## config.mk

```make
export PLATFORM = ihp-sg13g2
export DESIGN_NAME = alu_op_sequencer
export DESIGN_NICKNAME = d
export VERILOG_FILES = /design/src/rtl/alu_pkg.sv /design/src/rtl/alu_op_decode.sv /design/src/rtl/alu_op_sequencer.sv
export SDC_FILE = /design/constraint.sdc
export NUM_CORES = 1
export LEC_CHECK = 0
export ABC_AREA = 0
export BUFFER_PORTS_ARGS = -buffer_cell sg13g2_buf_2
export CAP_MARGIN = 20
export CORE_ASPECT_RATIO = 1.2
export CORE_MARGIN = 35
export CORE_UTILIZATION = 44
export CTS_BUF_LIST = sg13g2_buf_16
export DETAILED_ROUTE_END_ITERATION = 16
export PLACE_DENSITY_LB_ADDON = 0.08
export SLEW_MARGIN = 10
export SYNTH_ARGS = -nofsm -noshare
export SYNTH_HDL_FRONTEND = slang
export SYNTH_SLANG_ARGS = --single-unit
```

## constraint.sdc

```tcl
create_clock -name clk -period 1.1 [get_ports clk]
set_input_delay 0.055 -clock clk [delete_from_list [all_inputs] [get_ports clk]]
set_output_delay 0.055 -clock clk [all_outputs]
set_load 0.03 [all_outputs]
```

## src/rtl/alu_pkg.sv

```systemverilog
// Shared encodings for the ALU issue path: ALU function codes, instruction
// opcodes/funct3 values, sequencer states and flag bit positions.
package alu_pkg;

   localparam logic [2:0] ALU_ADD  = 3'b000;
   localparam logic [2:0] ALU_SUB  = 3'b001;
   localparam logic [2:0] ALU_AND  = 3'b010;
   localparam logic [2:0] ALU_OR   = 3'b011;
   localparam logic [2:0] ALU_SLT  = 3'b100;
   localparam logic [2:0] ALU_MUL  = 3'b101;
   localparam logic [2:0] ALU_ANDL = 3'b110;
   localparam logic [2:0] ALU_ORL  = 3'b111;

   localparam logic [6:0] OPC_OP      = 7'b0110011;
   localparam logic [6:0] OPC_OPIMM   = 7'b0010011;
   localparam logic [6:0] OPC_CUSTOM0 = 7'b0001011;

   localparam logic [2:0] F3_ADD = 3'b000;
   localparam logic [2:0] F3_SLT = 3'b010;
   localparam logic [2:0] F3_OR  = 3'b110;
   localparam logic [2:0] F3_AND = 3'b111;

   localparam logic [2:0] CUST_MAC    = 3'b000;
   localparam logic [2:0] CUST_ANDL   = 3'b001;
   localparam logic [2:0] CUST_ORL    = 3'b010;
   localparam logic [2:0] CUST_SLEEP  = 3'b110;
   localparam logic [2:0] CUST_WAKEUP = 3'b111;

   typedef enum logic [2:0] {
      ST_IDLE,
      ST_EXEC,
      ST_MAC2,
      ST_HOLD,
      ST_SLEEP,
      ST_WAKE
   } state_t;

   // Positions within the {zero,negative,carry,overflow} flag vector
   localparam int FLAG_Z = 3;
   localparam int FLAG_N = 2;
   localparam int FLAG_C = 1;
   localparam int FLAG_V = 0;

endpackage

```

## src/rtl/alu_op_decode.sv

```systemverilog
// Combinational instruction decode: maps opcode/funct3/funct7b5 onto a 3-bit ALU
// function plus the MAC/SLEEP/WAKEUP/illegal qualifiers handled by the sequencer.
import alu_pkg::*;

module alu_op_decode (
   input  logic [6:0] i_opcode,
   input  logic [2:0] i_funct3,
   input  logic       i_funct7b5,
   output logic [2:0] o_code,
   output logic       o_is_mac,
   output logic       o_is_sleep,
   output logic       o_is_wake,
   output logic       o_illegal
);

   always_comb begin
      o_code     = ALU_ADD;
      o_is_mac   = 1'b0;
      o_is_sleep = 1'b0;
      o_is_wake  = 1'b0;
      o_illegal  = 1'b0;
      case (i_opcode)
         OPC_OP, OPC_OPIMM: begin
            case (i_funct3)
               // Immediate form has no subtract; bit 30 is part of the immediate there
               F3_ADD:  o_code = (i_opcode == OPC_OP && i_funct7b5) ? ALU_SUB : ALU_ADD;
               F3_AND:  o_code = ALU_AND;
               F3_OR:   o_code = ALU_OR;
               F3_SLT:  o_code = ALU_SLT;
               default: o_illegal = 1'b1;
            endcase
         end
         OPC_CUSTOM0: begin
            case (i_funct3)
               CUST_MAC: begin
                  o_code   = ALU_MUL;
                  o_is_mac = 1'b1;
               end
               CUST_ANDL:   o_code     = ALU_ANDL;
               CUST_ORL:    o_code     = ALU_ORL;
               CUST_SLEEP:  o_is_sleep = 1'b1;
               CUST_WAKEUP: o_is_wake  = 1'b1;
               default:     o_illegal  = 1'b1;
            endcase
         end
         default: o_illegal = 1'b1;
      endcase
   end

endmodule

```

## src/rtl/alu_op_sequencer.sv

```systemverilog
// Issue side of the ALU: accepts decoded ops, drives the ALU (two passes for MAC),
// registers result/flags for a downstream handshake and runs the sleep/wake FSM.
import alu_pkg::*;

module alu_op_sequencer #(
   parameter int XLEN        = 32,
   parameter int WAKE_CYCLES = 2
) (
   input  logic            clk,
   input  logic            rst_n,
   input  logic            in_valid,
   output logic            in_ready,
   input  logic [6:0]      in_opcode,
   input  logic [2:0]      in_funct3,
   input  logic            in_funct7b5,
   input  logic [XLEN-1:0] in_rs1,
   input  logic [XLEN-1:0] in_rs2,
   input  logic [XLEN-1:0] in_acc,
   input  logic            wake_irq,
   output logic [XLEN-1:0] alu_a,
   output logic [XLEN-1:0] alu_b,
   output logic [2:0]      alu_f,
   input  logic [XLEN-1:0] alu_result,
   input  logic [3:0]      alu_flags,
   output logic            out_valid,
   input  logic            out_ready,
   output logic [XLEN-1:0] out_result,
   output logic [3:0]      out_flags,
   output logic            out_illegal,
   output logic            sleep_o
);

   localparam int CW = (WAKE_CYCLES > 1) ? $clog2(WAKE_CYCLES) : 1;

   state_t          r_state;
   logic [CW-1:0]   r_cnt;
   logic            r_wake_pend;
   logic [XLEN-1:0] r_result;
   logic [3:0]      r_flags;
   logic            r_illegal;

   logic [XLEN-1:0] r_rs1, r_rs2, r_acc, r_prod;
   logic [2:0]      r_op_code;
   logic            r_op_mac, r_op_sleep, r_op_wake, r_op_ill;

   logic [2:0]      w_dec_code;
   logic            w_dec_mac, w_dec_sleep, w_dec_wake, w_dec_ill;
   logic            w_in_ready;
   logic            w_accept;

   alu_op_decode u_decode (
      .i_opcode   (in_opcode),
      .i_funct3   (in_funct3),
      .i_funct7b5 (in_funct7b5),
      .o_code     (w_dec_code),
      .o_is_mac   (w_dec_mac),
      .o_is_sleep (w_dec_sleep),
      .o_is_wake  (w_dec_wake),
      .o_illegal  (w_dec_ill)
   );

   // While asleep only a WAKEUP may be accepted; HOLD passes out_ready through
   always_comb begin
      w_in_ready = 1'b0;
      case (r_state)
         ST_IDLE:  w_in_ready = 1'b1;
         ST_HOLD:  w_in_ready = out_ready & ~r_op_sleep;
         ST_SLEEP: w_in_ready = w_dec_wake;
         default:  w_in_ready = 1'b0;
      endcase
   end

   assign w_accept = in_valid & w_in_ready;

   always_comb begin
      alu_a = '0;
      alu_b = '0;
      alu_f = ALU_ADD;
      case (r_state)
         ST_EXEC: begin
            alu_a = r_rs1;
            alu_b = r_rs2;
            alu_f = r_op_code;
         end
         ST_MAC2: begin
            alu_a = r_prod;
            alu_b = r_acc;
         end
         default: ;
      endcase
   end

   // Operand/decode latches and the MAC product carry no reset: they are only
   // consumed in states that can be reached after an accept or an EXEC pass.
   always_ff @(posedge clk) begin
      if (w_accept) begin
         r_rs1      <= in_rs1;
         r_rs2      <= in_rs2;
         r_acc      <= in_acc;
         r_op_code  <= w_dec_code;
         r_op_mac   <= w_dec_mac;
         r_op_sleep <= w_dec_sleep;
         r_op_wake  <= w_dec_wake;
         r_op_ill   <= w_dec_ill;
      end
      if (r_state == ST_EXEC) r_prod <= alu_result;
   end

   always_ff @(posedge clk or negedge rst_n) begin
      if (!rst_n) begin
         r_state     <= ST_IDLE;
         r_cnt       <= '0;
         r_wake_pend <= 1'b0;
         r_result    <= '0;
         r_flags     <= '0;
         r_illegal   <= 1'b0;
      end else begin
         case (r_state)
            ST_IDLE: if (w_accept) r_state <= ST_EXEC;
            ST_EXEC: begin
               if (r_op_mac) begin
                  r_state <= ST_MAC2;
               end else begin
                  r_state   <= ST_HOLD;
                  r_illegal <= r_op_ill;
                  if (r_op_ill || r_op_sleep) begin
                     r_result <= '0;
                     r_flags  <= '0;
                  end else if (r_op_wake) begin
                     r_result <= r_rs1;
                     r_flags  <= '0;
                  end else begin
                     r_result <= alu_result;
                     r_flags  <= alu_flags;
                  end
               end
            end
            ST_MAC2: begin
               r_state   <= ST_HOLD;
               r_result  <= alu_result;
               r_flags   <= alu_flags;
               r_illegal <= 1'b0;
            end
            ST_HOLD: begin
               if (out_ready) begin
                  if (r_op_sleep)    r_state <= ST_SLEEP;
                  else if (in_valid) r_state <= ST_EXEC;
                  else               r_state <= ST_IDLE;
               end
            end
            ST_SLEEP: begin
               // An accepted WAKEUP wins over a simultaneous wake_irq and is replayed
               if (w_accept || wake_irq) begin
                  r_cnt       <= CW'(WAKE_CYCLES - 1);
                  r_wake_pend <= w_accept;
                  r_state     <= ST_WAKE;
               end
            end
            ST_WAKE: begin
               if (r_cnt == '0) r_state <= r_wake_pend ? ST_EXEC : ST_IDLE;
               else             r_cnt   <= r_cnt - CW'(1);
            end
            default: r_state <= ST_IDLE;
         endcase
      end
   end

   assign in_ready    = w_in_ready;
   assign out_valid   = (r_state == ST_HOLD);
   assign sleep_o     = (r_state == ST_SLEEP);
   assign out_result  = r_result;
   assign out_flags   = r_flags;
   assign out_illegal = r_illegal;

endmodule
```

==> results.md, run 1 <==
* Run status: complete, but fails checks
* Failing checks: max-fanout violations, negative setup slack
* Total track usage at 0.0840
* Worst slew pin tran at ~0.25 ns
* Avg Vias per Cell at about 5.2
* # nets final at between 1.5k and 2k
* # diodes at 0
* Crit path max-delay cell type: dfrbpq_2
* Cells along the critical path: buf_8 > inv_8 > nor3_2 > buf_2 > buf_8 > buf_16 > buf_1 > a22oi_1 > inv_1 > buf_8
* Final Instance Area at ~0.027 mm²
* Filler Cell Count at 1,091
* R2R cell count at 11
* Peak VDD IR at 13,700 µV
* N_taps at 0
* Seq/Total Area, Yosys at 0.582
* Reg-to-reg startpoint: r_state[1]$_DFFE_PN0P_
* Area Overhead vs Synth at 78.8%
* Achievable Freq at roughly 750 MHz
* Critical path fanouts, max at 7
* CP arrival at between 1 and 1.5 ns
* Setup-failing EPs final at roughly 210
* Vias in the first global route at between 7k and 8k
* Via count at approximately 7.3k
* Total gr overflow at 0
* Die X at between 200 and 250 µm
* Pins over their fanout limit at 1
* Synthesized cell area at between 0.01 and 0.015 mm²
* Synth unique cells at 32
* Routability Congestion at between 0.5 and 0.6
* Die area at 0.0646 mm²
* Max-slew violations at 0
* Iter 0 DRT Violations at around 340
* Sink Count at 177
* Crit path launch: r_state[1]$_DFFE_PN0P_
* Final setup skew at 0.0102 ns
* Core Box Area at around 0.033 mm²
* First-pass GRT wire length at a little over 60,000 µm
* Crit path launch type: flop
* Pin count of the biggest net entering global routing at 17
* Pwr dens at 1420 mW/mm²
* Period Utilization, post-route at 1.21
* Hold Fails Final Rpt at 0
* Metal4 routed WL at between 600 and 700 µm
* Ratio of cells with drive above 1 in the final layout at 0.314
* CP required at 1.04 ns
* Ranking of synthesized cells by area: dfrbpq_1 (58%), mux2_1 (20%), a22oi_1 (7.1%)
* CP peak stage delay at between 0.15 and 0.2 ns
* Routed len/inst at 30.2 µm
* Final wirelength at approximately 43,000 µm
* Worst setup EP type: output pin
* Post-DP HPWL at approximately 30,000 µm
* Initial antenna violation count at 0
* Crit Reg-Reg Endpoint: r_acc[29]$_DFFE_PP_
* CTS tree: done
* Critical path class: flop to output pin
* Post-synth top cells: dfrbpq_1 (177), mux2_1 (165), inv_1 (105)
* Clock transition at the registers of the reported paths at approximately 0.020 ns
* Residual DRC at 0
* Detail Route Antenna Nets at 0
* Most common cell in the netlist: dfrbpq_1
* Initial Util at 0.453
* R2R Setup Slk at -0.20 ns
* IO buf count at 254
* Clock buffer depth at 3
* Die height at roughly 270 µm
* Metal3 wire len at roughly 20,000 µm
* Clk Latency, worst-skew pair at 0.29 ns
* Register bit count reported by yosys at 177
* Post-route setup TNS at -29.71 ns
* Synth Warn # at 1
* Clk root buf: buf_16
* Worst setup margin at -0.231 ns
* Mapped Cells at ~680
* Tmin final at about 1.3 ns
* Cell taking the most area after synthesis: dfrbpq_1
* Top cell type's share of synthesized area at 0.582
* Placed Area at 0.0191 mm²
* Hold WC Path Type: primary input to asynchronous set/reset pin
* Slew headroom at 0.900
* Mapped Avg Cell Area at about 22 µm²
* Unrepaired setup endpoints after global routing: yes
* Top FF cell, synth: dfrbpq_1
* Max-cap violations at 0
* CTS H-Tree Depth at 5
* Cell Rows at 52
* Top sig layer: Metal4
* Leakage at approximately 760 nW
* I/O Pins at around 260
* Num CTS Buffers at between 40 and 50
* WL Metal2 at between 20,000 and 25,000 µm
* CP dominant cell by count: buf_8
* DRT Pass-1 Iters at 4
## metrics by stage
stage                     hold WS [ns]  setup WS, ns  cells   util  total power [mW]
after detailed placement         0.245        -0.231   1145  0.580              24.0
after CTS                      0.00823        -0.244   1388  0.787              36.7
after global placement           0.244        -0.174   1145  0.580              23.9
after floorplan                  0.152       -0.0957    816      -              19.9
final                           0.0231        -0.231   1414  0.809              38.0
after global routing            0.0105        -0.355   1414  0.809              39.4
## cell families after synthesis
kind of cell / Yosys count / share of synthesized area
compound gates: 120 / 0.0866
buf+inv: 152 / 0.0874
flops: 177 / 0.582
mux: 167 / 0.204
other cells: 1 / 0.000487
simple gates: 65 / 0.0398
## routing by layer
metal	GRT usage	vias to the layer above
Metal1	-	3846
Metal2	0.202	3384
Metal3	0.139	90
Metal4	0.00167	0
Metal5	0	-
## worst max-delay path by stage
stage | depth (start not counted) | slack, ns | end
finish | 10 | -0.23 | alu_b[25]
global route | 9 | -0.35 | alu_a[29]
global placement | 6 | -0.17 | r_acc[17]$_DFFE_PP_
floorplan | 10 | -0.1 | r_op_code[2]$_SDFFCE_PN0P_
CTS | 9 | -0.24 | alu_a[2]
detailed placement | 7 | -0.23 | r_acc[17]$_DFFE_PP_
## power by group
group	switching, mW	internal [mW]
sequential	1.15	12.8
combinational	6.17	8.84
clock	2.47	6.49
total	9.79	28.2
## worst max-delay path, delay by kind of cell (launching register included)
kind / cells / cell delay (ns)
AOI/OAI and AO/OA: 1 / 0.08
buffers and inverters: 8 / 0.60
DFF: 1 / 0.19
and+or+nand+nor: 1 / 0.11
## registers in the layout, summed over array words and instances, names as in the netlist
signal,count
r_cnt,1
r_prod,32
r_rs1,32
r_rs2,32
r_op_mac,1
out_flags,4
r_op_sleep,1
out_illegal,1
r_op_wake,1
r_wake_pend,1
r_state,3
out_result,32
r_acc,32
r_op_ill,1
r_op_code,3
## area by class of cell
class | count | area (µm²) | share of cell area
Clock inverter | 15 | 81.6 | 0.00306
Clock buffer | 49 | 2220 | 0.0834
Sequential cell | 177 | 8680 | 0.326
Tie cell | 135 | 980 | 0.0368
Timing Repair Buffer | 581 | 9080 | 0.341
Multi-Input combinational cell | 352 | 4990 | 0.187
Inverter | 105 | 613 | 0.0230
## layout by cell type, fill, tap and decap left out, types with 84 or more instances in the layout
master         count
buf_16            85
tiehi            135
buf_2            208
mux2_1           165
buf_8            114
buf_1             84
dfrbpq_1         174
inv_1            111
a22oi_1           97
dlygate4sd3_1    134
## what timing repair did
item                                   4_1_cts  5_1_grt
setup endpoints to repair                  240      223
pin swaps                                   55       46
endpoints found under the hold margin      135        1
setup buffers                               47       37
resized for setup                          226       63
gates cloned                                 0        0
hold buffers                               133        1
Note: power is estimated with default switching activity, not from simulation.
==> run 2: changes to the inputs <==
--- a/config.mk
+++ b/config.mk
@@ -5,7 +5,7 @@
 export SDC_FILE = /design/constraint.sdc
 export NUM_CORES = 1
 export LEC_CHECK = 0
-export ABC_AREA = 0
+export ABC_AREA = 1
 export BUFFER_PORTS_ARGS = -buffer_cell sg13g2_buf_2
 export CAP_MARGIN = 20
 export CORE_ASPECT_RATIO = 1.2
==> run 2 against run 1 <==
The flow still finishes with violations (max-fanout violations, negative setup slack). Fmax decreased by 5.1%. Design area is 0.12% lower. Largest cell class is now sequential cells. Critical endpoint is now alu_a[31]. Setup slack got worse by 0.072 ns. Register-to-register slack worse by 0.02 ns. Final cell count is 13% higher. Utilization is 3.2 points lower. Worst hold slack better by 0.026 ns. Clock power about the same. Synthesized cell count rose by 31%. Sequential power hardly changed. Power is 1.2% higher.
==> results.md, run 2 <==
* Run status: complete, but fails checks (unchanged)
* Failing checks: max-fanout violations, negative setup slack (unchanged)
* Peak VDD IR at 13,000 µV (was 13,700 µV)
* Top FF cell, synth: dfrbpq_1 (unchanged)
* Avg Vias per Cell at 5.09 (was 5.18)
* Max-cap violations at 0 (unchanged)
* Cell Rows at 53 (was 52)
* Achievable Freq at 713 MHz (was 751 MHz)
* Residual DRC at 0 (unchanged)
* Routability Congestion at 0.564 (was 0.585)
* Setup-failing EPs final at 213 (was 212)
* Unrepaired setup endpoints after global routing: yes (unchanged)
* CTS tree: done (unchanged)
* Initial Util at 0.451 (was 0.453)
* Leakage at 804 nW (was 757 nW)
* Hold Fails Final Rpt at 0 (unchanged)
* Area Overhead vs Synth at 72.5% (was 78.8%)
* Final Util at 0.777 (was 0.809)
* Ranking of synthesized cells by area: dfrbpq_1 (56%), o21ai_1 (12%), nand2_1 (9.7%) (was dfrbpq_1 (58%), mux2_1 (20%), a22oi_1 (7.1%))
* Seq/Total Area, Yosys at 0.562 (was 0.582)
* Switching Fraction at 0.281 (was 0.258)
* Logic pwr share at 0.405 (was 0.396)
* Clk Latency, worst-skew pair at 0.29 ns (about the same)
* End of the worst hold path: r_state[0]$_DFFE_PN0P_
* Clock buffer depth at 3 (unchanged)
* Ratio of cells with drive above 1 in the final layout at 0.334 (was 0.314)
* Routed len/inst at 27.3 µm (was 30.2 µm)
* Total track usage at 0.0829 (was 0.0840)
* Tmin final at 1.40 ns (was 1.33 ns)
* Mapped Avg Cell Area at 17.3 µm² (was 21.8 µm²)
* Via count at 8,117 (was 7,320)
* Cell taking the most area after synthesis: dfrbpq_1 (unchanged)
* CP arrival at 1.35 ns (was 1.28 ns)
* DRT Pass-1 Iters at 5 (was 4)
* Worst slew pin tran at 0.237 ns (was 0.251 ns)
* Final setup skew at 0.00491 ns (was 0.0102 ns)
* Final wirelength at 43,500 µm (was 42,800 µm)
* Top cell type's share of synthesized area at 0.562 (was 0.582)
* Max-slew violations at 0 (unchanged)
* # nets final at 1,730 (was 1,549)
* Critical path class: flop to output pin (unchanged)
* I/O Pins at 255 (unchanged)
* # diodes at 0 (unchanged)
* Worst setup EP type: output pin (unchanged)
* N_taps at 0 (unchanged)
* Mapped Cells at 892 (was 682)
* Die X at 241 µm (was 238 µm)
* Slew headroom at 0.906 (was 0.900)
* Sink Count at 177 (unchanged)
* Pwr dens at 1440 mW/mm² (was 1420 mW/mm²)
* R2R cell count at 11 (unchanged)
* Worst hold path stage count at 4
* Total gr overflow at 0 (unchanged)
* Clk pwr share at 0.234 (was 0.236)
* P_int at 27.6 mW (was 28.2 mW)
* IO buf count at 254 (unchanged)
* Post-route setup TNS at -37.63 ns (was -29.71 ns)
* Register bit count reported by yosys at 177 (unchanged)
* Pre-CTS setup slack at -0.121 ns (was -0.231 ns)
* CTS H-Tree Depth at 5 (unchanged)
* Hold WC Path Type: primary input to flop (was primary input to asynchronous set/reset pin)
* Highest-count cells in the layout ignoring fill and taps: buf_2 (258), o21ai_1 (204), dfrbpq_1 (174), tiehi (135), dlygate4sd3_1 (133) (was buf_2 (208), dfrbpq_1 (174), mux2_1 (165), tiehi (135), dlygate4sd3_1 (134))
* Post-synthesis xor/xnor area fraction at 0 (unchanged)
* Clock transition at the registers of the reported paths at 0.02 ns (about the same)
* Detail Route Antenna Nets at 0 (unchanged)
* Pin count of the biggest net entering global routing at 17 (unchanged)
* First-pass GRT wire length at 62,300 µm (was 60,600 µm)
* Hold Path Origin: out_ready
* Simple-gate portion of the synthesized area at 0.127 (was 0.0398)
* Register share of total power at 0.361 (was 0.368)
* Vias in the first global route at 8,418 (was 7,816)
* Total power at 38.4 mW (was 38.0 mW)
* Compound-Gate Fraction of Synth Area at 0.131 (was 0.0866)
* Reg-to-reg startpoint: r_state[2]$_DFFE_PN0P_ (was r_state[1]$_DFFE_PN0P_)
* Post-DP HPWL at 31,800 µm (was 30,100 µm)
* Die height at 275 µm (was 272 µm)
* Initial antenna violation count at 0 (unchanged)
* Num CTS Buffers at 49 (unchanged)
* Share of synthesized area spent on multiplexers at 0.0753 (was 0.204)
* Post-synth top cells: nand2_1 (207), o21ai_1 (204), dfrbpq_1 (177) (was dfrbpq_1 (177), mux2_1 (165), inv_1 (105))
* Period Utilization, post-route at 1.28 (was 1.21)
* Main combinational cell family by area after synthesis: compound AO/OA/AOI/OAI gates (was multiplexers)
* Iter 0 DRT Violations at 392 (was 337)
* Clk root buf: buf_16 (unchanged)
* Crit path launch type: flop (unchanged)
* R2R Setup Slk at -0.22 ns (was -0.20 ns)
* Synthesized cell area at 0.0154 mm² (was 0.0149 mm²)
* Synth unique cells at 28 (was 32)
* CP required at 1.04 ns (about the same)
* Worst setup margin at -0.303 ns (was -0.231 ns)
* Net Switching at 10.8 mW (was 9.79 mW)
* Synth Warn # at 1 (unchanged)
* Leading cell type in the layout, fill and taps excluded: buf_2 (unchanged)
* Die area at 0.0663 mm² (was 0.0646 mm²)
* Most common cell in the netlist: nand2_1 (was dfrbpq_1)
* Core Box Area at 0.0342 mm² (was 0.0329 mm²)
* Critical path fanouts, max at 7 (unchanged)
* Pins over their fanout limit at 1 (unchanged)
* Crit Reg-Reg Endpoint: r_rs2[16]$_DFFE_PP_ (was r_acc[29]$_DFFE_PP_)
[run 2: worst max path at each step]
stage / slack (ns) / endpoint / from / cells after the start
global route: -0.42 / alu_a[31] / r_state[2]$_DFFE_PN0P_ / 8
CTS: -0.29 / alu_a[15] / r_state[2]$_DFFE_PN0P_ / 8
floorplan: -0.28 / r_op_code[2]$_SDFFCE_PN0P_ / r_state[2]$_DFFE_PN0P_ / 10
detailed placement: -0.12 / r_acc[2]$_DFFE_PP_ / r_state[2]$_DFFE_PN0P_ / 9
global placement: -0.13 / r_acc[29]$_DFFE_PP_ / r_state[2]$_DFFE_PN0P_ / 9
finish: -0.30 / alu_a[31] / r_state[2]$_DFFE_PN0P_ / 8
[run 2: metrics by stage]
stage / cells / hold WS [ns] / area (µm²)
after global routing: 1595 / 0.0406 / 26600
after floorplan: 1026 / 0.148 / 16600
after detailed placement: 1359 / 0.219 / 19800
after global placement: 1359 / 0.217 / 19800
after CTS: 1575 / 0.0408 / 25500
final: 1595 / 0.0491 / 26600
[run 2: per-layer routing]
metal	vias to the layer above	GRT usage	wire, µm
Metal4	0	0.00160	1160
Metal5	-	0	0
Metal3	168	0.137	19500
Metal2	3649	0.199	22800
Metal1	4300	-	-
[run 2: power by group through the flow]
stage / registers [mW] / logic (mW) / clock network [mW]
2_1_floorplan: 14.3 / 6.88 / 0
3_3_place_gp: 13.9 / 11.9 / 0
3_5_place_dp: 13.9 / 11.9 / 0
4_1_cts: 13.9 / 13.9 / 9.03
5_1_grt: 14.1 / 16.6 / 9.33
6_report: 13.9 / 15.6 / 8.98
[run 2: kinds of logic (layout without fill, tap and decap cells)]
group | count (synthesis) | count (layout)
AND/OR/NAND/NOR | 255 | 255
buffers and inverters | 175 | 744
flip-flops | 177 | 177
other | 1 | 135
AO/OA/AOI/OAI | 220 | 220
multiplexers | 64 | 64
[run 2: layout make-up]
class	instances	area (µm²)
Tie cell	135	980
Clock inverter	15	81.6
Sequential cell	177	8680
Timing Repair Buffer	560	8500
Multi-Input combinational cell	539	5470
Fill cell	1271	7620
Inverter	120	684
Clock buffer	49	2220
[run 2: critical path, cell delays in order (launching register included)]
cell      delay, ns
dfrbpq_2       0.21
inv_8          0.03
buf_1          0.06
nand3_1        0.14
buf_8          0.15
buf_16         0.09
buf_4          0.08
o21ai_1        0.13
buf_4          0.16
[run 2: repair_timing]
| item | CTS | global route |
|---|---|---|
| setup buffers | 20 | 25 |
| pin swaps | 10 | 18 |
| endpoints found under the hold margin | 155 | 0 |
| gates resized for setup | 110 | 119 |
| endpoints found under the setup margin | 227 | 225 |
| hold buffers | 133 | 0 |
